**src/rtl/if_stage_if.sv**
```systemverilog
// ----------------------------------------------------------------------------
// if_stage_if -- instruction memory fetch bus between the IF stage and imem.
//
// Handshake: the IF stage raises imem_req with a word-aligned imem_addr and
// holds both stable until a cycle in which imem_ready is 1. In that cycle
// imem_rdata carries the instruction word and is consumed by the requester.
// At most one request is outstanding at a time.
//
// Signals:
//   imem_req    IF -> mem  fetch request
//   imem_addr   IF -> mem  fetch address (32, word aligned)
//   imem_ready  mem -> IF  response valid this cycle
//   imem_rdata  mem -> IF  fetched instruction word (32)
// Modports:
//   master  used by if_stage
//   slave   used by the instruction memory
// ----------------------------------------------------------------------------
interface if_stage_if;
  logic        imem_req;
  logic [31:0] imem_addr;
  logic        imem_ready;
  logic [31:0] imem_rdata;

  modport master (
    output imem_req,
    output imem_addr,
    input  imem_ready,
    input  imem_rdata
  );

  modport slave (
    input  imem_req,
    input  imem_addr,
    output imem_ready,
    output imem_rdata
  );
endinterface

```
**src/rtl/if_stage.sv**
```systemverilog
// ----------------------------------------------------------------------------
// if_stage -- instruction fetch stage with IF/ID pipeline register.
//
// Fetches one instruction per cycle from a ready/valid instruction memory,
// honours hazard stalls by parking a returned word in hold_instr, and handles
// redirects from ID (branch / jump / jump-register). A redirect that arrives
// while a fetch is still outstanding moves to DRAIN, where the stale response
// is thrown away before fetching from the newest target.
//
// Ports:
//   clk, rst               clock, asynchronous active-high reset
//   stall                  hold IF/ID and PC (ignored when a redirect is present)
//   pc_sel[1:0]            00 seq, 01 npc_beq, 10 npc_j, 11 npc_jr
//   npc_beq/npc_j/npc_jr   redirect targets from ID
//   imem                   fetch bus (if_stage_if.master)
//   if_id_pc/pc4/instr     IF/ID register contents
//   if_id_valid            IF/ID holds a real instruction (0 = bubble)
//   dbg_state_o            current FSM state (FETCH=0, HOLD=1, DRAIN=2)
// ----------------------------------------------------------------------------
module if_stage #(
  parameter logic [31:0] RESET_PC = 32'h0000_3000
) (
  input  logic             clk,
  input  logic             rst,
  input  logic             stall,
  input  logic [1:0]       pc_sel,
  input  logic [31:0]      npc_beq,
  input  logic [31:0]      npc_j,
  input  logic [31:0]      npc_jr,
  if_stage_if.master       imem,
  output logic [31:0]      if_id_pc,
  output logic [31:0]      if_id_pc4,
  output logic [31:0]      if_id_instr,
  output logic             if_id_valid,
  output logic [1:0]       dbg_state_o
);

  typedef enum logic [1:0] {
    FETCH = 2'd0,
    HOLD  = 2'd1,
    DRAIN = 2'd2
  } state_t;

  state_t      state_q, state_d;
  logic [31:0] fa_q, fa_d;
  logic [31:0] pend_q, pend_d;
  logic [31:0] hold_instr_q, hold_instr_d;
  logic [31:0] pc_q, pc_d;
  logic [31:0] pc4_q, pc4_d;
  logic [31:0] instr_q, instr_d;
  logic        valid_q, valid_d;

  logic        redirect;
  logic [31:0] target;
  logic [31:0] seq_addr;

  assign redirect = (pc_sel != 2'b00);
  // Targets are forced word aligned; pc_sel 00 never uses target.
  assign target   = (pc_sel == 2'b01) ? {npc_beq[31:2], 2'b00} :
                    (pc_sel == 2'b10) ? {npc_j[31:2],   2'b00} :
                                        {npc_jr[31:2],  2'b00};
  // Natural 32-bit wrap from FFFF_FFFC to 0.
  assign seq_addr = fa_q + 32'd4;

  // No request while parked in HOLD, and none while reset is held, so that a
  // reset aborts the outstanding fetch immediately.
  assign imem.imem_req  = !rst && (state_q != HOLD);
  assign imem.imem_addr = fa_q;

  assign if_id_pc    = pc_q;
  assign if_id_pc4   = pc4_q;
  assign if_id_instr = instr_q;
  assign if_id_valid = valid_q;
  assign dbg_state_o = state_q;

  always_comb begin
    state_d      = state_q;
    fa_d         = fa_q;
    pend_d       = pend_q;
    hold_instr_d = hold_instr_q;
    pc_d         = pc_q;
    pc4_d        = pc4_q;
    instr_d      = instr_q;
    valid_d      = valid_q;

    case (state_q)
      FETCH: begin
        if (imem.imem_ready) begin
          if (redirect) begin
            valid_d = 1'b0;
            fa_d    = target;
          end else if (stall) begin
            // Word arrived but ID cannot take it: park it.
            hold_instr_d = imem.imem_rdata;
            state_d      = HOLD;
          end else begin
            pc_d    = fa_q;
            pc4_d   = seq_addr;
            instr_d = imem.imem_rdata;
            valid_d = 1'b1;
            fa_d    = seq_addr;
          end
        end else begin
          if (redirect) begin
            // Request still in flight; its response must be dropped.
            valid_d = 1'b0;
            pend_d  = target;
            state_d = DRAIN;
          end else if (!stall) begin
            valid_d = 1'b0;
          end
        end
      end

      HOLD: begin
        if (redirect) begin
          valid_d = 1'b0;
          fa_d    = target;
          state_d = FETCH;
        end else if (!stall) begin
          pc_d    = fa_q;
          pc4_d   = seq_addr;
          instr_d = hold_instr_q;
          valid_d = 1'b1;
          fa_d    = seq_addr;
          state_d = FETCH;
        end
      end

      DRAIN: begin
        valid_d = 1'b0;
        if (imem.imem_ready) begin
          // Response discarded; the newest redirect target wins.
          fa_d    = redirect ? target : pend_q;
          state_d = FETCH;
        end else if (redirect) begin
          pend_d = target;
        end
      end

      default: begin
        state_d = FETCH;
      end
    endcase
  end

  always_ff @(posedge clk or posedge rst) begin
    if (rst) begin
      state_q      <= FETCH;
      fa_q         <= RESET_PC;
      pend_q       <= RESET_PC;
      hold_instr_q <= 32'd0;
      pc_q         <= 32'd0;
      pc4_q        <= 32'd0;
      instr_q      <= 32'd0;
      valid_q      <= 1'b0;
    end else begin
      state_q      <= state_d;
      fa_q         <= fa_d;
      pend_q       <= pend_d;
      hold_instr_q <= hold_instr_d;
      pc_q         <= pc_d;
      pc4_q        <= pc4_d;
      instr_q      <= instr_d;
      valid_q      <= valid_d;
    end
  end

endmodule

```
**src/flat_wrapper.sv**
```systemverilog
// flat-port wrapper written by rule: the top's interface ports become plain ports
module if_stage_flat 
#(
  parameter logic [31:0] RESET_PC = 32'h0000_3000
)
  (clk, rst, stall, pc_sel, npc_beq, npc_j, npc_jr, if_id_pc, if_id_pc4, if_id_instr, if_id_valid, dbg_state_o, imem_imem_req, imem_imem_addr, imem_imem_ready, imem_imem_rdata);
  if_stage_if imem_i ();
  input  logic clk;
  input  logic rst;
  input  logic stall;
  input  logic [1:0] pc_sel;
  input  logic [31:0] npc_beq;
  input  logic [31:0] npc_j;
  input  logic [31:0] npc_jr;
  output logic [31:0] if_id_pc;
  output logic [31:0] if_id_pc4;
  output logic [31:0] if_id_instr;
  output logic if_id_valid;
  output logic [1:0] dbg_state_o;
  output wire logic [$bits(imem_i.imem_req)-1:0] imem_imem_req;
  output wire logic [$bits(imem_i.imem_addr)-1:0] imem_imem_addr;
  input wire logic [$bits(imem_i.imem_ready)-1:0] imem_imem_ready;
  input wire logic [$bits(imem_i.imem_rdata)-1:0] imem_imem_rdata;
  assign imem_imem_req = imem_i.imem_req;
  assign imem_imem_addr = imem_i.imem_addr;
  assign imem_i.imem_ready = imem_imem_ready;
  assign imem_i.imem_rdata = imem_imem_rdata;
  if_stage #(.RESET_PC(RESET_PC)) u_core (.clk(clk), .rst(rst), .stall(stall), .pc_sel(pc_sel), .npc_beq(npc_beq), .npc_j(npc_j), .npc_jr(npc_jr), .imem(imem_i), .if_id_pc(if_id_pc), .if_id_pc4(if_id_pc4), .if_id_instr(if_id_instr), .if_id_valid(if_id_valid), .dbg_state_o(dbg_state_o));
endmodule
```
**config.mk**
```make
export PLATFORM = ihp-sg13g2
export DESIGN_NAME = if_stage_flat
export DESIGN_NICKNAME = d
export VERILOG_FILES = /design/src/rtl/if_stage_if.sv /design/src/rtl/if_stage.sv /design/src/flat_wrapper.sv
export SDC_FILE = /design/constraint.sdc
export NUM_CORES = 1
export LEC_CHECK = 0
export BUFFER_PORTS_ARGS = -buffer_cell sg13g2_buf_2
export CORE_ASPECT_RATIO = 1.2
export CORE_MARGIN = 22
export CORE_UTILIZATION = 40
export CTS_BUF_LIST = sg13g2_buf_4 sg13g2_buf_8
export DETAILED_ROUTE_END_ITERATION = 12
export GPL_ROUTABILITY_DRIVEN = 1
export PLACE_DENSITY = 0.66
export RECOVER_POWER = 50
export SLEW_MARGIN = 20
export SYNTH_ARGS = -nofsm -noshare
export SYNTH_HDL_FRONTEND = slang
export SYNTH_SLANG_ARGS = --single-unit
```
**constraint.sdc**
```tcl
create_clock -name clk -period 3.6 [get_ports clk]
set_input_delay 0 -clock clk [delete_from_list [all_inputs] [get_ports clk]]
set_output_delay 0 -clock clk [all_outputs]
set_load 0.01 [all_outputs]
```
# [Word-level counts from Yosys, hierarchy flattened]
# Cells that the tools add are included.
[word_totals] register_bits=195 in_bits=134 out_inout_bits=132 word_cells=77
[op_classes] addsub=1 eq_ne=16 muxes=36 bitwise_logic=2 reduce_logical=14
[ops] cell="2-to-1 mux 32 bit" count=18
[ops] cell="one-hot mux 32 bit (2 select lines)" count=3
[ops] cell="one-hot mux 32 bit (3 select lines)" count=1
[ops] cell="adder 32 x 3 -> 32 bit, second input constant" count=1
[ops] cell="2-to-1 mux 2 bit" count=7
[ops] cell="inequality test 2 bit, second input constant" count=6
[ops] cell="inequality test 3 x 2 -> 1 bit, second input constant" count=3
[ops] cell="one-hot mux 2 bit (3 select lines)" count=1
[ops] cell="AND reduction 2 bit" count=3
[ops] cell="AND reduction 6 bit" count=1
[ops] cell="2-to-1 mux 1 bit" count=5
[ops] cell="AND reduction 5 bit" count=1
[ops] cell="equality test 2 x 1 -> 1 bit, second input constant" count=2
[ops] cell="equality test 2 bit, second input constant" count=2
[ops] cell="inequality test 4 x 3 -> 1 bit, second input constant" count=1
[ops] cell="AND reduction 4 bit" count=1
[ops] cell="nonzero test 2 bit" count=2
[ops] cell="inequality test 3 bit, second input constant" count=1
[ops] cell="one-hot mux 1 bit (3 select lines)" count=1
[ops] cell="AND reduction 3 bit" count=1
[ops] cell="nonzero test 3 bit" count=1
[ops] cell="zero test 2 bit" count=1
[ops] cell="inequality test 2 x 1 -> 1 bit, second input constant" count=1
[ops] cell="inverter 1 bit" count=2
[ops] cell="other kinds (3)" count=3

# [Depth between registers and ports, before layout]
# Gate-level depths: netlist (run 1).
[depth] depth_word=6 ltp_mapped=10 ltp_nobuf=5

# [Least setup slack after synthesis (run 1)]
# Ideal clock, no wire load.
[synth_path] kind="reg2reg" from="register u_core.fa_q[14] (netlist: u_core.imem.imem_addr[14])" to="register u_core.pc4_q[26] (netlist: u_core.if_id_pc4[26])" setup_time_ns=0.128 arrival_time_ns=1.158 t_required_ns=3.472 setup_slack_ns=2.314 stages_incl_launch_ff=7 path_buffers=1 synth_period_minus_slack_ns=1.286 cell_sequence="dfrbpq_1 nor2b_2 nand4_1 buf_4 or4_1 xnor2_1 o21ai_1"
[synth_via] elab_chain_cells=5
[synth_rtl] item="from (decl)" line="if_stage.sv:45" rtl="logic [31:0] fa_q, fa_d;"
[synth_rtl] item="from (signal assigned)" line="if_stage.sv:150" rtl="fa_q <= RESET_PC;"
[synth_rtl] item="from (signal assigned)" line="if_stage.sv:159" rtl="fa_q <= fa_d;"
[synth_rtl] item="adder 32 x 3 -> 32 bit *" line="if_stage.sv:63" rtl="assign seq_addr = fa_q + 32'd4;"
[synth_rtl] item="2-to-1 mux 32 bit *" line="if_stage.sv:92, if_stage.sv:120"
[synth_rtl] item="2-to-1 mux 32 bit *" line="if_stage.sv:89" rtl="if (redirect) begin"
[synth_rtl] item="2-to-1 mux 32 bit" line="if_stage.sv:88" rtl="if (imem.imem_ready) begin"
[synth_rtl] item="one-hot mux 32 bit (2 select lines) *" line="if_stage.sv:86" rtl="case (state_q)"
[synth_rtl] item="to (signal assigned)" line="if_stage.sv:163" rtl="pc4_q <= pc4_d;"
[synth_rtl] item="to (decl)" line="if_stage.sv:49" rtl="logic [31:0] pc4_q, pc4_d;"
# Mark *: on every way between the ends. The rest lies on a longest branch, timed or not. The select of a mux whose other input is x is not followed.
# A chain may end at the register's enable or synchronous reset.

# [Worst setup path after layout (run 1)]
[layout_path] from="register u_core.state_q[0] (netlist: u_core.dbg_state_o[0])" to="register u_core.pc_q[24] (netlist: u_core.if_id_pc[24])"
[layout_via] elab_chain_cells=3 word_cells_on_any_way=6 classes_between="2 x eq/ne; 1 x mux; 3 x reduce/logical"
[layout_rtl] item="from (decl)" line="if_stage.sv:44" rtl="state_t state_q, state_d;"
[layout_rtl] item="from (signal assigned)" line="if_stage.sv:158" rtl="state_q <= state_d;"
[layout_rtl] item="equality test 2 x 1 -> 1 bit or zero test 2 bit (tied branches)" line="if_stage.sv:86"
[layout_rtl] item="nonzero test 2 bit (no source line) or inequality test 2 bit (tied branches)"
[layout_rtl] item="AND reduction 2 bit (no source line)"
[layout_rtl] item="to (signal assigned)" line="if_stage.sv:162" rtl="pc_q <= pc_d;"
[layout_rtl] item="to (decl)" line="if_stage.sv:48" rtl="logic [31:0] pc_q, pc_d;"
# Several ways; a longest one is shown, not always the timed one.

==> results.yml, run 1 <==
worst_setup_path:
  cp.arrival_ns: 2.14
  cp.required_ns: 3.78
  path_max_fanout: 8
  critPathLaunch: "u_core.dbg_state_o[0]$_DFFE_PP0P_"
  rr_worst_depth: 7
  critPathCapture: "u_core.if_id_pc[24]$_DFFE_PP0P_"
  worstReg2RegEnd: "u_core.if_id_pc[24]$_DFFE_PP0P_"
  crit_path_end_kind: "flop"
  crit_type: "flop to flop"
  reg2reg_from: "u_core.dbg_state_o[0]$_DFFE_PP0P_"
  r2r_setup_slack_ns: 1.64
  critPathLaunchType: "flop"
power_and_ir_drop:
  power_frac_comb_pct: 14.4
  p_per_area_nw_per_um2: 280.1
  power.internal_mw: 4.914
  switching_share_pct: 20.28
  clock_power_share_pct: 25.8
  power_leakage_nw: 1484
  peakVddDrop_uv: 6426
  pwr-share-seq_pct: 59.8
  power_switching_mw: 1.251
placed_design:
  port_buffers: 259
  dp_cells: 1276
  place_area_sq_um: 20020
  dp_hpwl_mm: 32.97
  globalplace.congestion: 0.5903
grt:
  grt_first_pass_wirelength_mm: 62.96
  grt_pass1_vias: 8784
  antenna_found_initial: 0
  overflow: 0
  grt_max_degree: 17
  grt_usage_pct: 8.434
run:
  drv_cap: 0
synthesis:
  syn_area_sq_um: 17700
  synth_nets: 1123
  netlist_instances: 989
  synth_top_area_share_pct: 53.42
  synth_area_per_cell_sq_um: 17.90
  seq_area_frac_synth_pct: 53.42
  synth-seq-cells: 193
  ys_top_cells_by_area: "dfrbpq_1 53%, mux2_1 9.2%, o21ai_1 7.0%"
  yosysTopAreaCell: "dfrbpq_1"
  ys_warn_count: 1
  ys_types: 34
layout:
  final_layout_size_suffix_gt1_share_pct: 14.09
  final_cells: 1391
  final_common_cell: "buf_1"
  antenna_cells: 0
  nFillCells: 2469
  nets: 1526
  final_area_sq_um: 22010
  syn_to_final_growth_pct: 24.36
  layout_common_cells: "249 x buf_1, 193 x dfrbpq_1, 136 x o21ai_1, 136 x buf_2, 127 x nand2_1"
floorplanning:
  pin_count: 266
  initial_core_util_pct: 40.75
  n_tap_cell: 0
  die_h_microns: 274.4
  dieArea_sq_um: 64780
  core_sq_um: 43440
  die_x_microns: 236.0
  placementRows: 60
timing:
  setup_tns_ns: 0
  clock.fmax_ghz: 0.5102
  setup_violations: 0
  rsz0062_at_grt: "false"
  drv_fanout: 1
  finalHoldViolCount: 0
  clock_skew_ns: 0.007841
  period_share_pct: 54.44
  min_period_ns: 1.960
  worstMarginPinSlew_ns: 0.6215
  finalMaxSlewViolations: 0
  relSlewSlack_pct: 75.21
route:
  drc: 0
  via_per_inst: 6.013
  wl_mm: 41.47
  dr.pass1.iters: 4
  drtIter0Drc: 378
  avgRoutedWirePerCell_microns: 29.81
  via_count: 8364
  drtAntennaViolNets: 0
status:
  violations: "max-fanout violations"
  status: "finished, violations left"
clocking:
  ctsResizeCount: 0
  h-tree-depth: 5
  cts_made_buffers: 49
  cts_buffer_depth: 3
  path_clk_slew_ns: 0.03
  cts_setup_buffers: 0
  cts_tree: "done"
  cts_hold_buffers: 65
  clkSinkCount: 193
  insertion_delay_ns: 0.31
  cts-root-buf: "buf_8"
hold_path:
  hold_class: "input port to flop"
==> sequential cells by signal (all words and copies together) (netlist names) <==
register / cells
u_core.hold_instr_q: 32
u_core.if_id_instr: 32
u_core.if_id_pc: 32
u_core.imem.imem_addr: 32
u_core.pend_q: 32
u_core.if_id_pc4: 30
u_core.dbg_state_o: 2
u_core.if_id_valid: 1
==> layout make-up <==
type,count,area (sq um),area share (%)
Clock buffer,49,1156,5.250
Clock inverter,1,5.443,0.02473
Timing Repair Buffer,450,4102,18.64
Inverter,31,168.7,0.7665
Multi-Input combinational cell,667,7127,32.37
Sequential cell,193,9455,42.95
==> metrics by stage <==
step                utilization [%]  power (mW)  hold WS [ns]  setup WS, ns
finish                        50.68       6.166       0.02654         1.640
global route                  50.68       6.425       0.02234         1.437
CTS                           51.20       6.284       0.01071         1.620
detailed placement            46.09       4.639        0.1768         1.634
global placement              46.09       4.616        0.1752         1.666
floorplan                         -       4.205       0.03763        0.1184
==> cells by family after synthesis <==
group | share of synthesized area (%)
compound gates | 13.78
flops | 53.42
mux | 9.226
simple gates | 15.28
xor+xnor | 1.968
buf+inv | 6.325
==> power by group through the flow <==
stage          sequential [mW]  clock (mW)  combinational [mW]
6_report                  3.69        1.59               0.887
3_5_place_dp              3.72           0               0.923
4_1_cts                   3.70        1.62               0.969
3_3_place_gp              3.71           0               0.909
2_1_floorplan             3.76           0               0.449
5_1_grt                   3.73        1.70               0.994
==> worst max-delay path: stages (launching register included) <==
cell and delay (ns):
dfrbpq_1 0.20, buf_1 0.19, nor2_1 0.12, nor4_1 0.48, buf_1 0.25, buf_2 0.16, buf_1 0.23, mux2_1 0.21
==> worst min-delay path by stage <==
stage / from / end / slack [ns] / depth (start not counted)
2_1_floorplan: rst / imem_imem_req / 0.04 / 1
3_3_place_gp: rst / imem_imem_req / 0.18 / 3
3_5_place_dp: rst / imem_imem_req / 0.18 / 3
4_1_cts: imem_imem_ready / u_core.imem.imem_addr[0]$_DFFE_PP0P_ / 0.01 / 4
5_1_grt: npc_j[9] / u_core.pend_q[9]$_DFFE_PP0P_ / 0.02 / 4
6_report: npc_beq[26] / u_core.pend_q[26]$_DFFE_PP0P_ / 0.03 / 3
==> metal layers <==
metal   wire, microns  track usage (%)  up-vias  share of wire, %
Metal5              0                0        -                 0
Metal4           1181          0.05992        0               2.8
Metal3          19220            13.85      164                46
Metal2          21070            20.46     3810                51
Metal1              -                -     4390                 -
==> synthesized netlist by cell type <==
cell,instances
a21o_1,11
a21oi_1,60
a221oi_1,9
a22oi_1,36
and2_1,15
and3_1,8
and4_1,8
buf_1,40
buf_2,45
buf_4,6
buf_8,7
dfrbpq_1,193
inv_1,31
mux2_1,90
nand2_1,127
nand2_2,1
nand2b_1,6
nand3_1,17
nand3b_1,10
nand4_1,20
nor2_1,25
nor2_2,2
nor2b_1,35
nor2b_2,2
nor3_1,8
nor3_2,2
nor4_1,6
nor4_2,4
o21ai_1,136
or2_1,1
or3_1,3
or4_1,1
xnor2_1,21
xor2_1,3
Power figures use the tool's default switching activity.
==> run 2, diff against run 1 <==
PLACE_DENSITY = default   (was 0.66)
clock period = 1.9 ns   (was 3.6 ns; I/O delays follow)
==> results.yml, run 2 (synthesized netlist as in run 1, its figures left out) <==
worst_setup_path:
  path_max_fanout: 8
  crit_path_end_kind: "flop"
  rr_worst_depth: 8
  crit_type: "flop to flop"
  cp.required_ns: 2.08
  reg2reg_from: "u_core.dbg_state_o[1]$_DFFE_PP0P_"
  critPathLaunch: "u_core.dbg_state_o[1]$_DFFE_PP0P_"
  cpLargestDelayFamily: "buffers and inverters"
  slowest_stage: "nor4_1"
  critPathLaunchType: "flop"
  path_buf_inv: 4
  max_stage_delay_ns: 0.30
  path_cells: "buf_1 > nor4_1 > buf_2 > buf_2 > buf_1 > nand2b_1 > mux2_1 > o21ai_1"
  worst-path-stages: 8
  cp.arrival_ns: 1.77
layout:
  layout_common_cells: "267 x buf_1, 193 x dfrbpq_1, 139 x buf_2, 136 x o21ai_1, 127 x nand2_1"
  nets: 1549
  antenna_cells: 0
  final_common_cell: "buf_1"
  final_util_pct: 51.13
  final_layout_size_suffix_gt1_share_pct: 14.21
  regArea_sq_um: 9455
  multi_input_area_sq_um: 7127
  syn_to_final_growth_pct: 25.47
  nFillCells: 2502
power_and_ir_drop:
  power_switching_mw: 2.389
  power.total_mw: 11.71
  power_leakage_nw: 1465
  p_per_area_nw_per_um2: 527.1
  pwr-share-seq_pct: 59.6
  switching_share_pct: 20.41
  power_frac_comb_pct: 14.5
  clock_power_share_pct: 26.0
  peakVddDrop_uv: 10550
  power.internal_mw: 9.316
clocking:
  path_clk_slew_ns: 0.03
  cts_tree: "done"
  ctsResizeCount: 0
  h-tree-depth: 5
  cts-root-buf: "buf_8"
  clkSinkCount: 193
  insertion_delay_ns: 0.31
  cts_made_buffers: 49
  cts_buffer_depth: 3
floorplanning:
  pin_count: 266
  dieArea_sq_um: 64780
  die_h_microns: 274.4
  n_tap_cell: 0
  die_x_microns: 236.0
  core_sq_um: 43440
  initial_core_util_pct: 40.75
  placementRows: 60
hold_path:
  hold_depth: 3
  hold_start: "npc_beq[19]"
  hold_class: "input port to flop"
timing:
  period_share_pct: 83.53
  worstMarginPinSlew_ns: 0.4362
  clock_skew_ns: 0.007279
  setup_violations: 0
  finalMaxSlewViolations: 0
  relSlewSlack_pct: 82.60
  rsz0062_at_grt: "false"
  min_period_ns: 1.587
  drv_fanout: 1
  setup_tns_ns: 0
  finalHoldViolCount: 0
  clock.fmax_ghz: 0.6301
run:
  drv_cap: 0
grt:
  use_metal4_pct: 0.07989
  top_usage_layer: "Metal2"
  gr-usage-metal3_pct: 13.99
  overflow: 0
  grt_max_degree: 17
  antenna_found_initial: 0
  grt_use_metal2_pct: 20.32
  grt_first_pass_wirelength_mm: 63.01
  grt_pass1_vias: 8775
  grt_usage_pct: 8.451
route:
  via_count: 8462
  drtAntennaViolNets: 0
  avgRoutedWirePerCell_microns: 29.78
  drtIter0Drc: 438
  dr.pass1.iters: 4
  drc: 0
  wl_mm: 42.11
  via_per_inst: 5.984
status:
  status: "finished, violations left"
  violations: "max-fanout violations"
placed_design:
  port_buffers: 259
  dp_hpwl_mm: 33.32
  globalplace.congestion: 0.5865
run 2: changes by cell type in the layout (fill, tap and decap cells not counted):
cell and change:
buf_1 +18, buf_2 +3, buf_8 +1, buf_4 +1
run 2: repair_timing:
item / in CTS / in global routing
hold buffers: 65 / 0
setup buffers: 0 / 0
setup endpoints to repair: 0 / 0
endpoints found under the hold margin: 95 / 0
run 2: metal layers:
metal	wire [microns]	part of all wire (%)
Metal2	21510	51
Metal5	17	0.040
Metal4	796	1.9
Metal3	19790	47
run 2: layout make-up:
cell class	instances	area share (%)
sequential	193	42.57
multi-input combinational	667	32.09
inverter	31	0.7597
clock inverter	1	0.02451
clock buffer	49	5.204
timing repair buffer	473	19.35
run 2: metrics by stage:
step | hold slack [ns] | cell area [sq um] | worst slack (ns) | std cells
finish | 0.02708 | 22210 | 0.3130 | 1414
global route | 0.008292 | 22210 | 0.1812 | 1414
CTS | 0.002267 | 22460 | 0.3161 | 1414
detailed placement | 0.1792 | 20230 | 0.3097 | 1299
global placement | 0.1764 | 20230 | 0.3687 | 1299
floorplan | 0.03763 | 17700 | 0.02910 | 989
run 2: final timing paths:
check	end	slack (ns)
max	u_core.if_id_pc4[31]$_DFFE_PP0P_	0.31
max reg2reg	u_core.if_id_pc4[31]$_DFFE_PP0P_	0.31
min in group asynchronous	u_core.if_id_instr[30]$_DFFE_PP0P_	0.43
min	u_core.pend_q[19]$_DFFE_PP0P_	0.03
min reg2reg	u_core.pend_q[1]$_DFFE_PP0P_	0.27
max in group asynchronous	u_core.pend_q[25]$_DFFE_PP0P_	0.67
run 2: worst min-delay path, delay by kind of cell:
family | cells | cell delay (ns)
AOI/OAI and AO/OA | 2 | 0.22
buffers and inverters | 1 | 0.05
run 2: power by group through the flow:
stage | logic [mW] | registers (mW) | clock network, mW
CTS | 1.86 | 6.99 | 3.08
global placement | 1.75 | 7.01 | 0
global route | 1.90 | 7.05 | 3.22
floorplan | 0.850 | 7.08 | 0
finish | 1.69 | 6.97 | 3.04
detailed placement | 1.77 | 7.03 | 0
==> run 3, diff against run 2 <==
clock period = 1.6 ns   (was 1.9 ns; I/O delays follow)
==> results.yml, run 3 (synthesized netlist as in run 1, its figures left out) <==
status:
  status: "finished, violations left"
  violations: "max-fanout violations"
route:
  via_count: 8569
  drtAntennaViolNets: 0
  avgRoutedWirePerCell_microns: 30.29
  via_per_inst: 5.988
  dr.pass1.iters: 4
  drtIter0Drc: 371
  drc: 0
  wl_mm: 43.35
grt:
  grt_first_pass_wirelength_mm: 65.05
  grt_pass1_vias: 9024
  overflow: 0
  antenna_found_initial: 0
  grt_usage_pct: 8.767
  grt_max_degree: 17
floorplanning:
  die_x_microns: 236.0
  initial_core_util_pct: 40.75
  n_tap_cell: 0
  pin_count: 266
  die_h_microns: 274.4
  placementRows: 60
  core_sq_um: 43440
  dieArea_sq_um: 64780
worst_setup_path:
  cp.required_ns: 1.77
  cp.arrival_ns: 1.65
  path_cells: "nor2b_2 > nand4_1 > buf_2 > buf_1 > or4_1 > xnor2_1 > o21ai_1"
  crit_type: "flop to flop"
  critPathLaunchType: "flop"
  r2r_setup_slack_ns: 0.12
  crit_path_end_kind: "flop"
  path_max_fanout: 7
  max_stage_delay_ns: 0.25
  slowest_stage: "dfrbpq_1"
clocking:
  path_clk_slew_ns: 0.03
  cts-root-buf: "buf_8"
  cts_buffer_depth: 3
  cts_tree: "done"
  h-tree-depth: 5
  cts_setup_buffers: 0
  insertion_delay_ns: 0.31
  ctsResizeCount: 0
  clkSinkCount: 193
  cts_hold_buffers: 62
  cts_made_buffers: 49
layout:
  final_area_sq_um: 22470
  syn_to_final_growth_pct: 26.95
  final_common_cell: "buf_1"
  antenna_cells: 0
  nets: 1566
  layout_common_cells: "218 x buf_1, 204 x buf_2, 193 x dfrbpq_1, 136 x o21ai_1, 127 x nand2_1"
  final_layout_size_suffix_gt1_share_pct: 18.87
timing:
  period_share_pct: 92.49
  setup_tns_ns: 0
  finalMaxSlewViolations: 0
  rsz0062_at_grt: "false"
  clock_skew_ns: 0.006804
  worstMarginPinSlew_ns: 0.3493
  relSlewSlack_pct: 86.07
  setup_violations: 0
  drv_fanout: 1
  finalHoldViolCount: 0
  min_period_ns: 1.480
  clock.fmax_ghz: 0.6757
run:
  drv_cap: 0
placed_design:
  port_buffers: 259
  place_area_sq_um: 20430
  globalplace.congestion: 0.5890
  dp_hpwl_mm: 34.58
hold_path:
  hold_class: "input port to flop"
power_and_ir_drop:
  p_per_area_nw_per_um2: 622.4
  power_leakage_nw: 1448
  peakVddDrop_uv: 12960
[run 3: cell count changes in the layout (fill, tap and decap cells not counted)]
cell           previous run  this run
buf_2                   139       204
buf_1                   267       218
dlygate4sd3_1            65        62
buf_8                    50        52
buf_4                     1         3
[run 3: path summary, 6_finish.rpt]
check | to | startpoint | depth (start not counted)
max | u_core.if_id_pc4[26]$_DFFE_PP0P_ | u_core.imem.imem_addr[14]$_DFFE_PP0P_ | 7
min | u_core.pend_q[20]$_DFFE_PP0P_ | npc_beq[20] | 3
max reg2reg | u_core.if_id_pc4[26]$_DFFE_PP0P_ | u_core.imem.imem_addr[14]$_DFFE_PP0P_ | 7
min reg2reg | u_core.pend_q[1]$_DFFE_PP0P_ | u_core.pend_q[1]$_DFFE_PP0P_ | 1
max in group asynchronous | u_core.pend_q[14]$_DFFE_PP0P_ | rst | 4
min in group asynchronous | u_core.hold_instr_q[6]$_DFFE_PP0P_ | rst | 3
[run 3: layer usage]
layer / global-route usage [%] / up-vias / wire length [microns]
Metal1: - / 4489 / -
Metal5: 0 / - / 0
Metal3: 14.34 / 160 / 20100
Metal2: 21.12 / 3920 / 21990
Metal4: 0.2663 / 0 / 1264
[run 3: cell type report]
cell class / count / area [sq um]
repair buffers: 490 / 4560
flip-flops and latches: 193 / 9455
clock inverters: 1 / 5.443
multi-input cells: 667 / 7127
clock buffers: 49 / 1156
inverters: 31 / 168.7
fillers: 2508 / 20970
[run 3: through the flow]
step	util (%)	hold slack, ns	worst slack, ns	cells	power (mW)
detailed placement	47.03	0.1926	0.1497	1319	10.50
global route	51.73	0.01917	0.02558	1431	14.58
CTS	52.03	0.005214	0.1385	1431	14.19
floorplan	-	0.03763	0.3141	989	9.394
finish	51.73	0.02027	0.1201	1431	13.99
global placement	47.03	0.1934	0.1866	1319	10.44
[run 3: where the power goes]
group	internal, mW	switching [mW]
registers	7.89	0.374
logic	1.00	1.13
clock network	2.24	1.34
[run 3: worst max-delay path: cells and delay by family, from the launching register on]
| kind | cells | cell delay (ns) |
|---|---|---|
| buffers and inverters | 2 | 0.32 |
| DFF | 1 | 0.25 |
| AOI/OAI and AO/OA | 1 | 0.09 |
| and+or+nand+nor | 3 | 0.58 |
| xor gates and xnor gates | 1 | 0.11 |
